<file path="src/rtl/audio_sample_reader.sv">
// Streams 16-bit audio samples out of 32-bit flash words, one sample per
// rising edge of the divided sample clock, playing forward or backward.
module audio_sample_reader #(
    parameter logic [22:0] ADDR_MAX = 23'h7FFFF
) (
    input  logic        clk,
    input  logic        reset,
    input  logic        sample_clk,
    input  logic        play,
    input  logic        direction,
    input  logic        restart,
    input  logic        flash_waitrequest,
    input  logic [31:0] flash_readdata,
    input  logic        flash_readdatavalid,
    output logic        flash_read,
    output logic [22:0] flash_address,
    output logic [3:0]  flash_byteenable,
    output logic [15:0] audio_data,
    output logic        audio_valid,
    output logic        underrun
);

    typedef enum logic [2:0] {
        S_IDLE,
        S_FETCH,
        S_WAIT_DATA,
        S_WAIT_EDGE1,
        S_WAIT_EDGE2
    } state_t;

    state_t      state_q, state_d;
    logic [22:0] addr_q, addr_d;
    logic        read_q, read_d;
    logic [15:0] data_q, data_d;
    logic        valid_q, valid_d;
    logic        underrun_q, underrun_d;
    logic [31:0] word_q, word_d;
    logic        edge_pending_q, edge_pending_d;
    logic        restart_pending_q, restart_pending_d;
    logic        sync1_q, sync2_q, prev_q;

    logic        sample_edge;
    logic [22:0] start_addr;
    logic [22:0] step_addr;
    state_t      run_state;

    assign sample_edge = sync2_q & ~prev_q;
    assign start_addr  = direction ? ADDR_MAX : 23'd0;
    assign step_addr   = direction ? ((addr_q == 23'd0) ? ADDR_MAX : addr_q - 23'd1)
                                   : ((addr_q == ADDR_MAX) ? 23'd0 : addr_q + 23'd1);
    assign run_state   = play ? S_FETCH : S_IDLE;

    // Next-state and output computation for the fetch/playback sequencer.
    always_comb begin
        state_d           = state_q;
        addr_d            = addr_q;
        data_d            = data_q;
        valid_d           = 1'b0;
        underrun_d        = underrun_q;
        word_d            = word_q;
        edge_pending_d    = edge_pending_q;
        restart_pending_d = restart_pending_q;

        case (state_q)
            S_IDLE: begin
                if (restart) begin
                    addr_d         = start_addr;
                    edge_pending_d = 1'b0;
                    state_d        = run_state;
                end else if (play) begin
                    state_d = S_FETCH;
                end
            end

            S_FETCH, S_WAIT_DATA: begin
                // The bus transaction cannot be aborted, so restart is deferred.
                if (restart) begin
                    restart_pending_d = 1'b1;
                end
                // Only one edge can be remembered; a second one is lost.
                if (sample_edge) begin
                    if (edge_pending_q) begin
                        underrun_d = 1'b1;
                    end else begin
                        edge_pending_d = 1'b1;
                    end
                end
                if (state_q == S_FETCH) begin
                    if (!flash_waitrequest) begin
                        state_d = S_WAIT_DATA;
                    end
                end else if (flash_readdatavalid) begin
                    if (restart_pending_q || restart) begin
                        // Word belongs to the old position: drop it.
                        addr_d            = start_addr;
                        edge_pending_d    = 1'b0;
                        restart_pending_d = 1'b0;
                        state_d           = run_state;
                    end else begin
                        word_d  = flash_readdata;
                        state_d = S_WAIT_EDGE1;
                    end
                end
            end

            S_WAIT_EDGE1: begin
                if (restart) begin
                    addr_d         = start_addr;
                    edge_pending_d = 1'b0;
                    state_d        = run_state;
                end else if (play && (sample_edge || edge_pending_q)) begin
                    data_d         = direction ? word_q[31:16] : word_q[15:0];
                    valid_d        = 1'b1;
                    edge_pending_d = sample_edge & edge_pending_q;
                    state_d        = S_WAIT_EDGE2;
                end
            end

            S_WAIT_EDGE2: begin
                if (restart) begin
                    addr_d         = start_addr;
                    edge_pending_d = 1'b0;
                    state_d        = run_state;
                end else if (play && (sample_edge || edge_pending_q)) begin
                    data_d         = direction ? word_q[15:0] : word_q[31:16];
                    valid_d        = 1'b1;
                    edge_pending_d = sample_edge & edge_pending_q;
                    addr_d         = step_addr;
                    state_d        = run_state;
                end
            end

            default: begin
                state_d = S_IDLE;
            end
        endcase

        read_d = (state_d == S_FETCH);
    end

    // State, datapath and synchronizer registers.
    always_ff @(posedge clk) begin
        if (reset) begin
            state_q           <= S_IDLE;
            addr_q            <= 23'd0;
            read_q            <= 1'b0;
            data_q            <= 16'd0;
            valid_q           <= 1'b0;
            underrun_q        <= 1'b0;
            word_q            <= 32'd0;
            edge_pending_q    <= 1'b0;
            restart_pending_q <= 1'b0;
            sync1_q           <= 1'b0;
            sync2_q           <= 1'b0;
            prev_q            <= 1'b0;
        end else begin
            state_q           <= state_d;
            addr_q            <= addr_d;
            read_q            <= read_d;
            data_q            <= data_d;
            valid_q           <= valid_d;
            underrun_q        <= underrun_d;
            word_q            <= word_d;
            edge_pending_q    <= edge_pending_d;
            restart_pending_q <= restart_pending_d;
            sync1_q           <= sample_clk;
            sync2_q           <= sync1_q;
            prev_q            <= sync2_q;
        end
    end

    assign flash_read       = read_q;
    assign flash_address    = addr_q;
    assign flash_byteenable = 4'b1111;
    assign audio_data       = data_q;
    assign audio_valid      = valid_q;
    assign underrun         = underrun_q;

endmodule

</file>
<file path="config.mk">
export PLATFORM = asap7
export DESIGN_NAME = audio_sample_reader
export DESIGN_NICKNAME = d
export VERILOG_FILES = /design/src/rtl/audio_sample_reader.sv
export SDC_FILE = /design/constraint.sdc
export NUM_CORES = 1
export LEC_CHECK = 0
export BUFFER_PORTS_ARGS = -buffer_cell BUFx2_ASAP7_75t_R
export CAP_MARGIN = 25
export CELL_PAD_IN_SITES_DETAIL_PLACEMENT = 2
export CELL_PAD_IN_SITES_GLOBAL_PLACEMENT = 2
export CORE_MARGIN = 1.2
export CORE_UTILIZATION = 37
export CORNER = BC
export CTS_CLUSTER_DIAMETER = 25
export DETAILED_ROUTE_END_ITERATION = 12
export PLACE_DENSITY_LB_ADDON = 0.2
export SYNTH_ARGS = -nofsm -noshare
export SYNTH_HDL_FRONTEND = slang
export SYNTH_SLANG_ARGS = --single-unit
</file>
<file path="constraint.sdc">
# times in ps, capacitances in fF
create_clock -name clk -period 310 [get_ports clk]
set_input_delay 15.5 -clock clk [delete_from_list [all_inputs] [get_ports clk]]
set_output_delay 15.5 -clock clk [all_outputs]
set_load 0.5 [all_outputs]
</file>
Yosys cells after proc, flatten, opt, wreduce, memory -nomap -nowiden
Cells that the tools add are included.
{"block": "op_classes", "addsub": 2, "eq_ne": 17, "muxes": 43, "bitwise": 6, "n_reduce_logical": 17}
{"operator": "two-way mux 23 bit", "n": 9}
{"operator": "two-way mux 16 bit", "n": 6}
{"operator": "case mux 23 bit (3 select lines)", "n": 1}
{"operator": "case mux 16 bit (2 select lines)", "n": 1}
{"operator": "two-way mux 3 bit", "n": 9}
{"operator": "adder 23 x 1 -> 23 bit, second input constant", "n": 1}
{"operator": "equality test 23 x 19 -> 1 bit, second input constant", "n": 1}
{"operator": "zero test 23 bit", "n": 1}
{"operator": "subtractor 23 x 1 -> 23 bit, second input constant", "n": 1}
{"operator": "two-way mux 19 bit", "n": 1}
{"operator": "!= test 2 bit, second input constant", "n": 8}
{"operator": "two-way mux 1 bit", "n": 13}
{"operator": "case mux 3 bit (4 select lines)", "n": 1}
{"operator": "equality test 3 x 1 -> 1 bit, second input constant", "n": 2}
{"operator": "equality test 3 x 2 -> 1 bit, second input constant", "n": 2}
{"operator": "AND reduction 3 bit", "n": 2}
{"operator": "AND reduction 6 bit", "n": 1}
{"operator": "nonzero test 3 bit", "n": 2}
{"operator": "OR reduction 2 bit", "n": 3}
{"operator": "AND reduction 5 bit", "n": 1}
{"operator": "NOT 1 bit", "n": 4}
{"operator": "AND reduction 4 bit", "n": 1}
{"operator": "equality test 3 bit, second input constant", "n": 1}
{"operator": "zero test 3 bit", "n": 1}
{"operator": "other kinds (10)", "n": 12}
{"block": "word_totals", "regBits": 82, "input_bits": 40, "output_inout_bits": 46, "wordCells": 97}

Longest topological paths before layout
Gate-level depths: netlist (run 1).
{"block": "logic_depth", "ltp_word": 8, "mapped_depth": 8, "depth_no_buf": 6}

Worst setup path after synthesis (run 1)
OpenSTA, ideal clock, no wires.
{"block": "synth_timing", "path_type": "reg2reg", "startpoint": "register addr_q[11], in the netlist flash_address[11]", "endpoint": "register addr_q[22], in the netlist flash_address[22]", "setup_time_ps": 15.2, "t_arrival_ps": 227.3, "required_ps": 294.8, "slack_ps": 67.6, "path_stages_with_launch": 8, "path_buffers": 1, "period_less_slack_ps": 242.4, "cell_sequence": "DFFHQNx1 > BUFx6f > OR5x2 > OR5x2 > OR4x2 > NOR2x1 > AND4x1 > OA31x2"}
{"block": "synth_via", "elab_chain_len": 6, "elab_cells_between_ends": 10, "classes_between": "2 x add/sub; 1 x eq/ne; 6 x mux; 1 x reduce/logical"}
{"element": "start: declaration", "line": "32", "source": "logic [22:0] addr_q, addr_d;"}
{"element": "start signal: assignment", "line": "158", "source": "addr_q <= addr_d;"}
{"element": "adder 23 x 1 -> 23 bit (tied with other cells)", "line": "50", "source": ": ((addr_q == ADDR_MAX) ? 23'd0 : addr_q + 23'd1);"}
{"element": "two-way mux 23 bit, on equally long branches", "line": "50, 49"}
{"element": "two-way mux 23 bit (*)", "line": "49", "source": "assign step_addr = direction ? ((addr_q == 23'd0) ? ADDR_MAX : addr_q - 23'd1)"}
{"element": "two-way mux 23 bit (*)", "line": "124", "source": "end else if (play && (sample_edge || edge_pending_q)) begin"}
{"element": "two-way mux 23 bit (*)", "line": "120", "source": "if (restart) begin"}
{"element": "case mux 23 bit (3 select lines) (*)", "line": "64", "source": "case (state_q)"}
Mark *: on every way between the ends. The rest lies on a longest branch, timed or not. The select of a mux whose other input is x is not followed.
A chain may end at the register's enable or synchronous reset.

Worst setup path in the final report (run 1)
{"block": "layout_timing", "startpoint": "register state_q[0]", "endpoint": "register addr_q[18], in the netlist flash_address[18]"}
{"block": "layout_via", "elab_chain_len": 4, "elab_cells_between_ends": 15, "classes_between": "9 x eq/ne; 1 x mux; 5 x reduce/logical"}
{"element": "start: declaration", "line": "31", "source": "state_t state_q, state_d;"}
{"element": "start signal: assignment", "line": "157", "source": "state_q <= state_d;"}
{"element": "equality test 3 x 1 -> 1 bit (tied with other cells)", "line": "64, 88"}
{"element": "OR reduction 2 bit, on equally long branches"}
{"element": "!= test 2 bit (no line) (tied with other cells)"}
{"element": "AND reduction 6 bit (no line)"}
Several ways; a longest one is shown, not always the timed one.

==> impl_metrics.tcl, run 1 <==
set metrics [dict create \
    status "completed" \
    clk-insertion-delay-late_ps 50 \
    antenna_cells 0 \
    synth_area_um2 69.71 \
    post_cts_resized 0 \
    grt_overflow 0 \
    grt_max_degree 45 \
    die_y_um 16.13 \
    yosysSeqAreaShare 0.3430 \
    max-vdd-ir-drop_mv 3.030 \
    start_kind "flip-flop" \
    placed_area_um2 76.02 \
    worst_clock_skew_ps 3.773 \
    grt_util_m2 0.1980 \
    cp.arrival_ps 310 \
    final_cell_area_um2 83.66 \
    crit_required_ps 352 \
    tightest_slew_ps 91.64 \
    fin_crit_sh 0.8656 \
    drc 0 \
    end_kind "flip-flop" \
    slew_headroom 0.7136 \
    drtIter0Drc 124 \
    dr.pass1.iters 4 \
    layout_min_cycle_time_ps 268.3 \
    maxCapViolations 0 \
    die-area_um2 260.0 \
    ios 86 \
    drive_gt1_frac 0.4511 \
    hold_viol 0 \
    use_m3 0.1867 \
    clk_pin_slew_worst_paths_ps 23 \
    crit_fanout 22 \
    grt_usage 0.08869 \
    vias 5678 \
    holdCritPathClass "primary input to flip-flop" \
    p_per_area_nw_per_um2 11850 \
    port_buffers 81 \
    p_leak_nw 53.56 \
    htree_levels 3 \
    clock_path_buffers 2 \
    ys_types 39 \
    grt.busiest_layer "M2" \
    viasPerCell 7.053 \
    syn2layout_area_growth_pct 20.02 \
    first_global_vias 5835 \
    clockRootBuffer "BUFx4" \
    fin_nets 740 \
    ys_top_cells_by_area "DFFHQNx1, OA211x2, NAND2x1" \
    rows 50 \
    grt_setup_unrepaired "false" \
    m4_usage 0.01854 \
    drtAntennaViolNets 0 \
    routed_wl_mm 1.896 \
    setup_viol 0 \
    cts_made_buffers 9 \
    clock_sinks 82 \
    setup_tns_ps 0 \
    yosysWarnings 1 \
    max_freq_mhz 3727 \
    synthCells 574 \
    cts_tree "built" \
    gp_congestion 0.5535 \
    wire_per_inst_um 2.355 \
    synth_seq_cells 82 \
    die_w_um 16.13 \
    coreArea_um2 184.4 \
    synth_top_area_share 0.3430 \
    hpwlAfterDp_mm 1.258 \
    start_util 0.3779 \
    grt_first_pass_wirelength_mm 3.006 \
    slew_viol_final 0 \
    syn_area_per_cell_um2 0.1214 \
    worstSetupPathType "flip-flop to flip-flop" \
    synth_area_leader_cell "DFFHQNx1" \
]
## worst max-delay path, cell delays in order, from the launching register on
cell and delay (ps):
DFFHQNx1 70, INVx1 24, OA211x2 36, AOI21x1 17, AND2x2 35, BUFx6f 27
OA21x2 21, OA21x2 15
## power breakdown
part / internal (W) / switching, W / leakage [nW]
Sequential: 0.000421 / 0.0000296 / 13.5
Combinational: 0.000105 / 0.000112 / 38.2
Clock: 0.000150 / 0.000173 / 1.87
## final cells by class
class | count | area (um^2)
Clock inverter | 5 | 0.8019
Tap cell | 100 | 2.916
Timing Repair Buffer | 165 | 12.44
Tie cell | 4 | 0.1750
Multi-Input combinational cell | 381 | 39.31
Inverter | 57 | 2.522
Sequential cell | 82 | 23.91
Fill cell | 1255 | 100.8
Clock buffer | 11 | 1.589
## timing repair
| item | 4_1_cts | 5_1_grt |
|---|---|---|
| hold buffers | 72 | 0 |
| endpoints found under the hold margin | 45 | 0 |
| setup buffers | 0 | 0 |
## cell usage in the layout, fill, tap and decap left out, types with 4 or more instances in the layout
cell      Yosys  routed
NOR2x1       17      17
BUFx3         0       8
AND3x1       33      33
BUFx6f        2       4
OR3x1        15      15
OA21x2       20      20
AND5x1        8       8
TIEHIx1       1       4
AO32x1        5       5
INVx1        55      55
OAI21x1      27      27
BUFx2        50     153
NAND2x1      55      55
BUFx4         0       9
AND2x2       15      15
AO21x1       31      31
OA211x2      59      59
AOI21x1      19      19
OR4x1         7       7
OR2x2        30      30
DFFHQNx1     82      82
AND4x1       12      12
## cell usage after synthesis
master	count
AND2x2	15
AND3x1	33
AND4x1	12
AND5x1	8
AO211x2	1
AO21x1	31
AO221x1	1
AO22x1	1
AO32x1	5
AOI211x1	3
AOI21x1	19
AOI221x1	1
AOI22x1	1
BUFx2	50
BUFx4f	1
BUFx6f	2
DFFHQNx1	82
INVx1	55
INVx2	2
NAND2x1	55
NAND3x1	2
NOR2x1	17
NOR3x1	3
OA211x2	59
OA21x2	20
OA31x2	1
OAI21x1	27
OAI22x1	2
OR2x2	30
OR3x1	15
OR3x2	2
OR4x1	7
OR4x2	1
OR5x1	3
OR5x2	2
TIEHIx1	1
XNOR2x1	1
XNOR2x2	2
XOR2x2	1
## through the flow
stage	hold slack (ps)	total power [W]	setup slack (ps)	utilization	std cells
floorplan	17.65	0.0006261	67.59	-	577
global placement	29.30	0.0006608	54.85	0.4122	717
detailed placement	29.80	0.0006643	47.13	0.4122	717
finish	5.419	0.0009915	41.66	0.4536	805
CTS	3.444	0.0009974	49.09	0.4536	805
global route	3.764	0.001022	35.45	0.4536	805
## routing by layer
metal,part of all wire,vias to the layer above,wire [um]
M7,0,-,0
M6,0,0,0
M5,0.028,0,54
M4,0.055,61,104
M3,0.50,230,953
M2,0.41,3140,783
M1,-,2247,-
## logic make-up (layout without fill, tap and decap cells)
logic type,count (synthesis),count (layout),synth area share
AO/OA/AOI/OAI,172,172,0.2794
XOR/XNOR,4,4,0.009412
AND/OR/NAND/NOR,205,205,0.2732
other,1,4,0.0006275
buffers and inverters,110,238,0.09433
flip-flops,82,82,0.3430
## sequential cells by signal, summed over array words and instances (netlist names), 3 cells and up
signal and cells:
audio_data 16, word_q 32, flash_address 23, state_q 3
## worst paths after layout
path	startpoint	end	slack, ps	cells past startpoint
max	state_q[0]	flash_address[18]	42	7
min	flash_readdatavalid	restart_pending_q	5	3
max reg2reg	state_q[0]	flash_address[18]	42	7
min reg2reg	sync1_q	sync2_q	34	1
No activity file was read; power rests on OpenSTA's default activity.
==> inputs of run 2 (changes only) <==
--- a/config.mk
+++ b/config.mk
@@ -9,12 +9,12 @@
 export CAP_MARGIN = 25
 export CELL_PAD_IN_SITES_DETAIL_PLACEMENT = 2
 export CELL_PAD_IN_SITES_GLOBAL_PLACEMENT = 2
-export CORE_MARGIN = 1.2
 export CORE_UTILIZATION = 37
 export CORNER = BC
 export CTS_CLUSTER_DIAMETER = 25
 export DETAILED_ROUTE_END_ITERATION = 12
 export PLACE_DENSITY_LB_ADDON = 0.2
+export REMOVE_ABC_BUFFERS = 1
 export SYNTH_ARGS = -nofsm -noshare
 export SYNTH_HDL_FRONTEND = slang
 export SYNTH_SLANG_ARGS = --single-unit
==> run 2 against run 1 <==
Global-route usage rose by 0.43 points. First-iteration DRC count down 20%. Power shrank 3.8%. Largest cell class unchanged.
==> impl_metrics.tcl, run 2 (synthesis gave the netlist of run 1 again) <==
set metrics [dict create \
    hpwlAfterDp_mm 1.234 \
    end_kind "flip-flop" \
    rrSetupSlack_ps 58 \
    min_path_cells 3 \
    slew_viol_final 0 \
    htree_levels 3 \
    drc 0 \
    start_util 0.3779 \
    die_w_um 15.73 \
    maxCapViolations 0 \
    coreArea_um2 184.4 \
    dr.pass1.iters 4 \
    syn2layout_area_growth_pct 18.97 \
    holdCritPathClass "primary input to flip-flop" \
    status "completed" \
    gp_congestion 0.5537 \
    slew_headroom 0.7189 \
    drtAntennaViolNets 0 \
    crit_required_ps 351 \
    wire_per_inst_um 2.312 \
    grt_max_degree 36 \
    max_freq_mhz 3963 \
    cp.arrival_ps 293 \
    antenna_cells 0 \
    ctsHoldBuffers 70 \
    crit_fanout 8 \
    layout_min_cycle_time_ps 252.3 \
    worst_clock_skew_ps 3.646 \
    p_leak_nw 53.00 \
    final_core_util 0.4496 \
    drtIter0Drc 99 \
    hold_viol 0 \
    routed_wl_mm 1.852 \
    total_power_w 0.0009536 \
    grt_setup_unrepaired "false" \
    critPathMostFrequentCell "OR5x2" \
    ios 86 \
    largest_reg_flops 32 \
    clockRootBuffer "BUFx4" \
    cts_setup_buffers 0 \
    min_to "flash_address[5]" \
    crit_path_top_delay_cell "DFFHQNx1" \
    grt_overflow 0 \
    cts_tree "built" \
    vias 5675 \
    multi_input_area_um2 39.31 \
    r2r_cells 6 \
    cts_made_buffers 9 \
    die-area_um2 247.3 \
    clk_pin_slew_worst_paths_ps 20 \
    regMostFlops "word_q" \
    clock_path_buffers 2 \
    final_cell_mix "BUFx2, DFFHQNx1, OA211x2" \
    r2r-start "flash_address[11]" \
    cp_cell_sequence "OR5x2 > OR5x2 > OR4x2 > NOR2x1 > AND4x1 > OA31x2" \
    final_cell_area_um2 82.93 \
    grt_first_pass_wirelength_mm 2.989 \
    rows 50 \
    drive_gt1_frac 0.4479 \
    regArea_um2 23.91 \
    fin_nets 739 \
    tightest_slew_ps 89.97 \
    start_kind "flip-flop" \
    n_fill_cell 1239 \
    clk-insertion-delay-late_ps 49 \
    worstSetupPathType "flip-flop to flip-flop" \
    p_per_area_nw_per_um2 11500 \
    layout_commonest_cell "BUFx2" \
    cpPeakStageDelay_ps 55 \
    r2r_end "flash_address[22]" \
    grt_usage 0.09300 \
    post_cts_resized 0 \
    die_y_um 15.73 \
    placed_area_um2 76.05 \
    port_buffers 81 \
    viasPerCell 7.085 \
    clock_sinks 82 \
    setup_tns_ps 0 \
    path_buf_inv 0 \
    first_global_vias 5859 \
    crit_family "simple AND/OR/NAND/NOR gates" \
    fin_crit_sh 0.8139 \
    max-vdd-ir-drop_mv 3.027 \
    hp-start "reset" \
    setup_viol 0 \
]
run 2: layout make-up:
type,count,share of cell area
Tie cell,4,0.002110
Inverter,57,0.03041
Clock buffer,12,0.02057
Multi-Input combinational cell,381,0.4740
Sequential cell,82,0.2883
Clock inverter,1,0.0008790
Tap cell,100,0.03516
Timing Repair Buffer,164,0.1486
run 2: report_power, final:
| group | internal, W | total (W) | switching (W) |
|---|---|---|---|
| clock network | 0.000143 | 0.000284 | 0.000141 |
| logic | 0.000106 | 0.000219 | 0.000113 |
| registers | 0.000422 | 0.000450 | 0.0000280 |
run 2: layer usage:
layer,vias to the layer above,routed length (um),GRT usage,part of all wire
M7,-,0,0,0
M6,0,0,0,0
M5,0,55,0.02605,0.030
M4,53,101,0.01932,0.055
M3,205,944,0.1999,0.51
M2,3174,750,0.2036,0.40
M1,2243,-,-,-
run 2: worst register-to-register path, stage by stage, from the launching register on:
cell and delay (ps):
DFFHQNx1 55, OR5x2 49, OR5x2 47, OR4x2 39, NOR2x1 10, AND4x1 24
OA31x2 21
run 2: through the flow:
| step | instances | setup slack, ps | hold WS [ps] |
|---|---|---|---|
| 6_report | 801 | 57.68 | 1.598 |
| 5_1_grt | 801 | 49.83 | 1.227 |
| 4_1_cts | 801 | 59.17 | 0.2890 |
| 3_5_place_dp | 718 | 56.88 | 29.44 |
| 3_3_place_gp | 718 | 59.30 | 29.44 |
| 2_1_floorplan | 524 | -15.89 | 10.23 |
run 2: worst max path at each step:
stage / from / endpoint / slack [ps] / cells past startpoint
final: flash_address[11] / flash_address[22] / 58 / 6
after global routing: state_q[1] / flash_address[7] / 50 / 6
after CTS: flash_address[11] / flash_address[22] / 59 / 6
after detailed placement: state_q[0] / flash_address[7] / 57 / 7
after global placement: flash_address[11] / flash_address[22] / 59 / 6
after floorplan: state_q[1] / flash_read / -16 / 5
==> inputs of run 3 (changes only) <==
--- a/config.mk
+++ b/config.mk
@@ -5,11 +5,12 @@
 export SDC_FILE = /design/constraint.sdc
 export NUM_CORES = 1
 export LEC_CHECK = 0
+export ABC_AREA = 1
 export BUFFER_PORTS_ARGS = -buffer_cell BUFx2_ASAP7_75t_R
 export CAP_MARGIN = 25
 export CELL_PAD_IN_SITES_DETAIL_PLACEMENT = 2
 export CELL_PAD_IN_SITES_GLOBAL_PLACEMENT = 2
-export CORE_UTILIZATION = 37
+export CORE_UTILIZATION = 33
 export CORNER = BC
 export CTS_CLUSTER_DIAMETER = 25
 export DETAILED_ROUTE_END_ITERATION = 12
==> constraint.sdc (replaced) <==
# times in ps, capacitances in fF
create_clock -name clk -period 206 [get_ports clk]
set_input_delay 10.3 -clock clk [delete_from_list [all_inputs] [get_ports clk]]
set_output_delay 10.3 -clock clk [all_outputs]
set_load 0.5 [all_outputs]
==> run 3 against run 2 <==
The flow now finishes with violations (negative setup slack). Sequential share of layout area down 5.1 points. Routed wire length rose by 13%. First-iteration DRC count shrank 10%. Clock-buffer cell count shrank 1. Utilization down 2.4 points. Maximum frequency grew 17%. Sequential power up 59%.
==> impl_metrics.tcl, run 3 <==
set metrics [dict create \
    hold_viol 0 \
    regMostFlops "word_q" \
    fin_nets 915 \
    die_w_um 17.48 \
    wl_m3_mm 1.122 \
    syn2layout_area_growth_pct 27.80 \
    slew_headroom 0.7213 \
    path_buf_inv 3 \
    synthArstFlopShare 0 \
    max_freq_mhz 4645 \
    grt_overflow 0 \
    clock_sinks 82 \
    cpPeakStageDelay_ps 51 \
    critPathMostFrequentCell "NAND2x1" \
    violations "negative setup slack" \
    worst_clock_skew_ps 3.426 \
    p_per_area_nw_per_um2 19360 \
    hpwlAfterDp_mm 1.516 \
    clk-insertion-delay-late_ps 49 \
    ios 86 \
    clockRootBuffer "BUFx4" \
    dp_cells 892 \
    clk_pin_slew_worst_paths_ps 21 \
    start_kind "flip-flop" \
    viasPerCell 6.238 \
    layout_min_cycle_time_ps 215.3 \
    die_y_um 17.48 \
    grt_max_degree 44 \
    ys.flop_type "DFFHQNx1" \
    fin_cells 993 \
    ys_types 34 \
    syn_area_per_cell_um2 0.1180 \
    layout_commonest_cell "BUFx2" \
    antenna_cells 0 \
    worstSetupPathType "flip-flop to flip-flop" \
    wire_per_inst_um 2.105 \
    tightest_slew_ps 89.19 \
    synth_area_um2 79.08 \
    yosys-top-cells-count "NAND2x1, DFFHQNx1, INVx1, NOR2x1, BUFx2" \
    slew_viol_final 0 \
    crit_family "flip-flops" \
    end_kind "flip-flop" \
    top_layer "M5" \
    start_util 0.3327 \
    crit_fanout 13 \
    grt_setup_unrepaired "true" \
    yosysWarnings 1 \
    first_global_vias 6629 \
    largest_reg_flops 32 \
    ys_top_cells_by_area "DFFHQNx1, NAND2x1, NOR2x1" \
    final_core_util 0.4252 \
    n_fill_cell 1567 \
    synth_area_leader_cell "DFFHQNx1" \
    maxCapViolations 0 \
    crit_path_top_delay_cell "DFFHQNx2" \
    drt-m2-wl_um 837 \
    routed_wl_mm 2.090 \
    gp_congestion 0.5520 \
    crit_required_ps 243 \
    grt_first_pass_wirelength_mm 3.335 \
    synth_seq_cells 82 \
    coreArea_um2 237.7 \
    die-area_um2 305.6 \
    drtAntennaViolNets 0 \
    setup_tns_ps -187.8 \
    status "finished with violations" \
    cp_cell_sequence "NAND2x2 > INVx2 > NAND2x1 > BUFx3 > XOR2x2 > BUFx6f > NAND2x1 > OA211x2 > AOI211x1" \
    rows 57 \
    dr_wl_m4_um 83 \
    drtIter0Drc 89 \
    setup_viol 33 \
    fin_crit_sh 1.045 \
    drive_gt1_frac 0.4460 \
    cp.arrival_ps 253 \
    max-vdd-ir-drop_mv 5.040 \
    vias 6194 \
    synth_top_area_share 0.3024 \
    grt_usage 0.08539 \
    yosysSeqAreaShare 0.3024 \
    synthMostInstantiatedCell "NAND2x1" \
    synthCells 670 \
    final_cell_mix "BUFx2, NAND2x1, INVx1" \
    port_buffers 81 \
    htree_levels 3 \
    dr.pass1.iters 2 \
    holdCritPathClass "primary input to flip-flop" \
    clock_path_buffers 2 \
    worst_slack_ps -9.283 \
    cts_made_buffers 9 \
    p_leak_nw 66.92 \
    drc 0 \
    cts_tree "built" \
]
==> run 3: changes by cell type after synthesis, sizes merged, moves of 27 or more <==
cell   before  now
NAND2      55  121
INV        57   85
OR2        30    3
NOR2       17   72
==> run 3: through the flow <==
step / hold slack, ps / cell area (um^2) / power [W] / setup WS (ps)
2_1_floorplan: 5.034 / 74.85 / 0.001230 / -44.43
3_3_place_gp: 24.26 / 91.96 / 0.001456 / -3.449
3_5_place_dp: 24.30 / 91.96 / 0.001469 / -9.645
4_1_cts: 0.9105 / 99.87 / 0.001939 / -8.672
5_1_grt: 0.7168 / 101.1 / 0.002021 / -14.61
6_report: 3.103 / 101.1 / 0.001957 / -9.283
==> run 3: worst paths after layout <==
| kind | start | to | slack (ps) | cells past startpoint |
|---|---|---|---|---|
| worst max register to register | state_q[1] | audio_data[9] | -9 | 9 |
| worst min-delay path | flash_readdata[12] | word_q[12] | 3 | 4 |
| worst max-delay path | state_q[1] | audio_data[9] | -9 | 9 |
| worst min register to register | sync1_q | sync2_q | 34 | 1 |
==> run 3: repair_timing <==
| action | in CTS | in global routing |
|---|---|---|
| pin swaps | 11 | 17 |
| gates cloned | 1 | 0 |
| setup buffers | 5 | 9 |
| hold buffers | 71 | 0 |
| gates resized for setup | 8 | 10 |
| setup endpoints to repair | 35 | 46 |
| hold endpoints to repair | 41 | 0 |
==> run 3: logic make-up after synthesis <==
kind of cell,share of synthesized area
xor+xnor,0.03448
simple gates,0.2933
compound gates,0.2655
flops,0.3024
buf+inv,0.1038
other cells,0.0005531
==> run 3: layout make-up <==
type                            count  area, um^2  area share
Tie cell                            4      0.1750    0.001731
Inverter                           85       3.849     0.03808
Sequential cell                    82       23.97      0.2372
Clock inverter                      4      0.3937    0.003895
Timing Repair Buffer              247       20.47      0.2025
Clock buffer                       11       1.473     0.01457
Multi-Input combinational cell    446       47.41      0.4691
Tap cell                          114       3.324     0.03289
==> run 3: worst min-delay path: stages <==
cell	delay (ps)
BUFx2	10
BUFx2	12
BUFx2	12
OA211x2	21
==> run 3: power breakdown <==
part | internal (W) | switching, W
sequential | 0.000666 | 0.0000507
combinational | 0.000394 | 0.000415
clock | 0.000196 | 0.000235
total | 0.00126 | 0.000701
==> run 3: per-layer routing <==
metal	vias to the layer above	track usage
M4	48	0.01520
M2	3396	0.1803
M1	2569	-
M3	181	0.1953
M7	-	0
M5	0	0.01840
M6	0	0
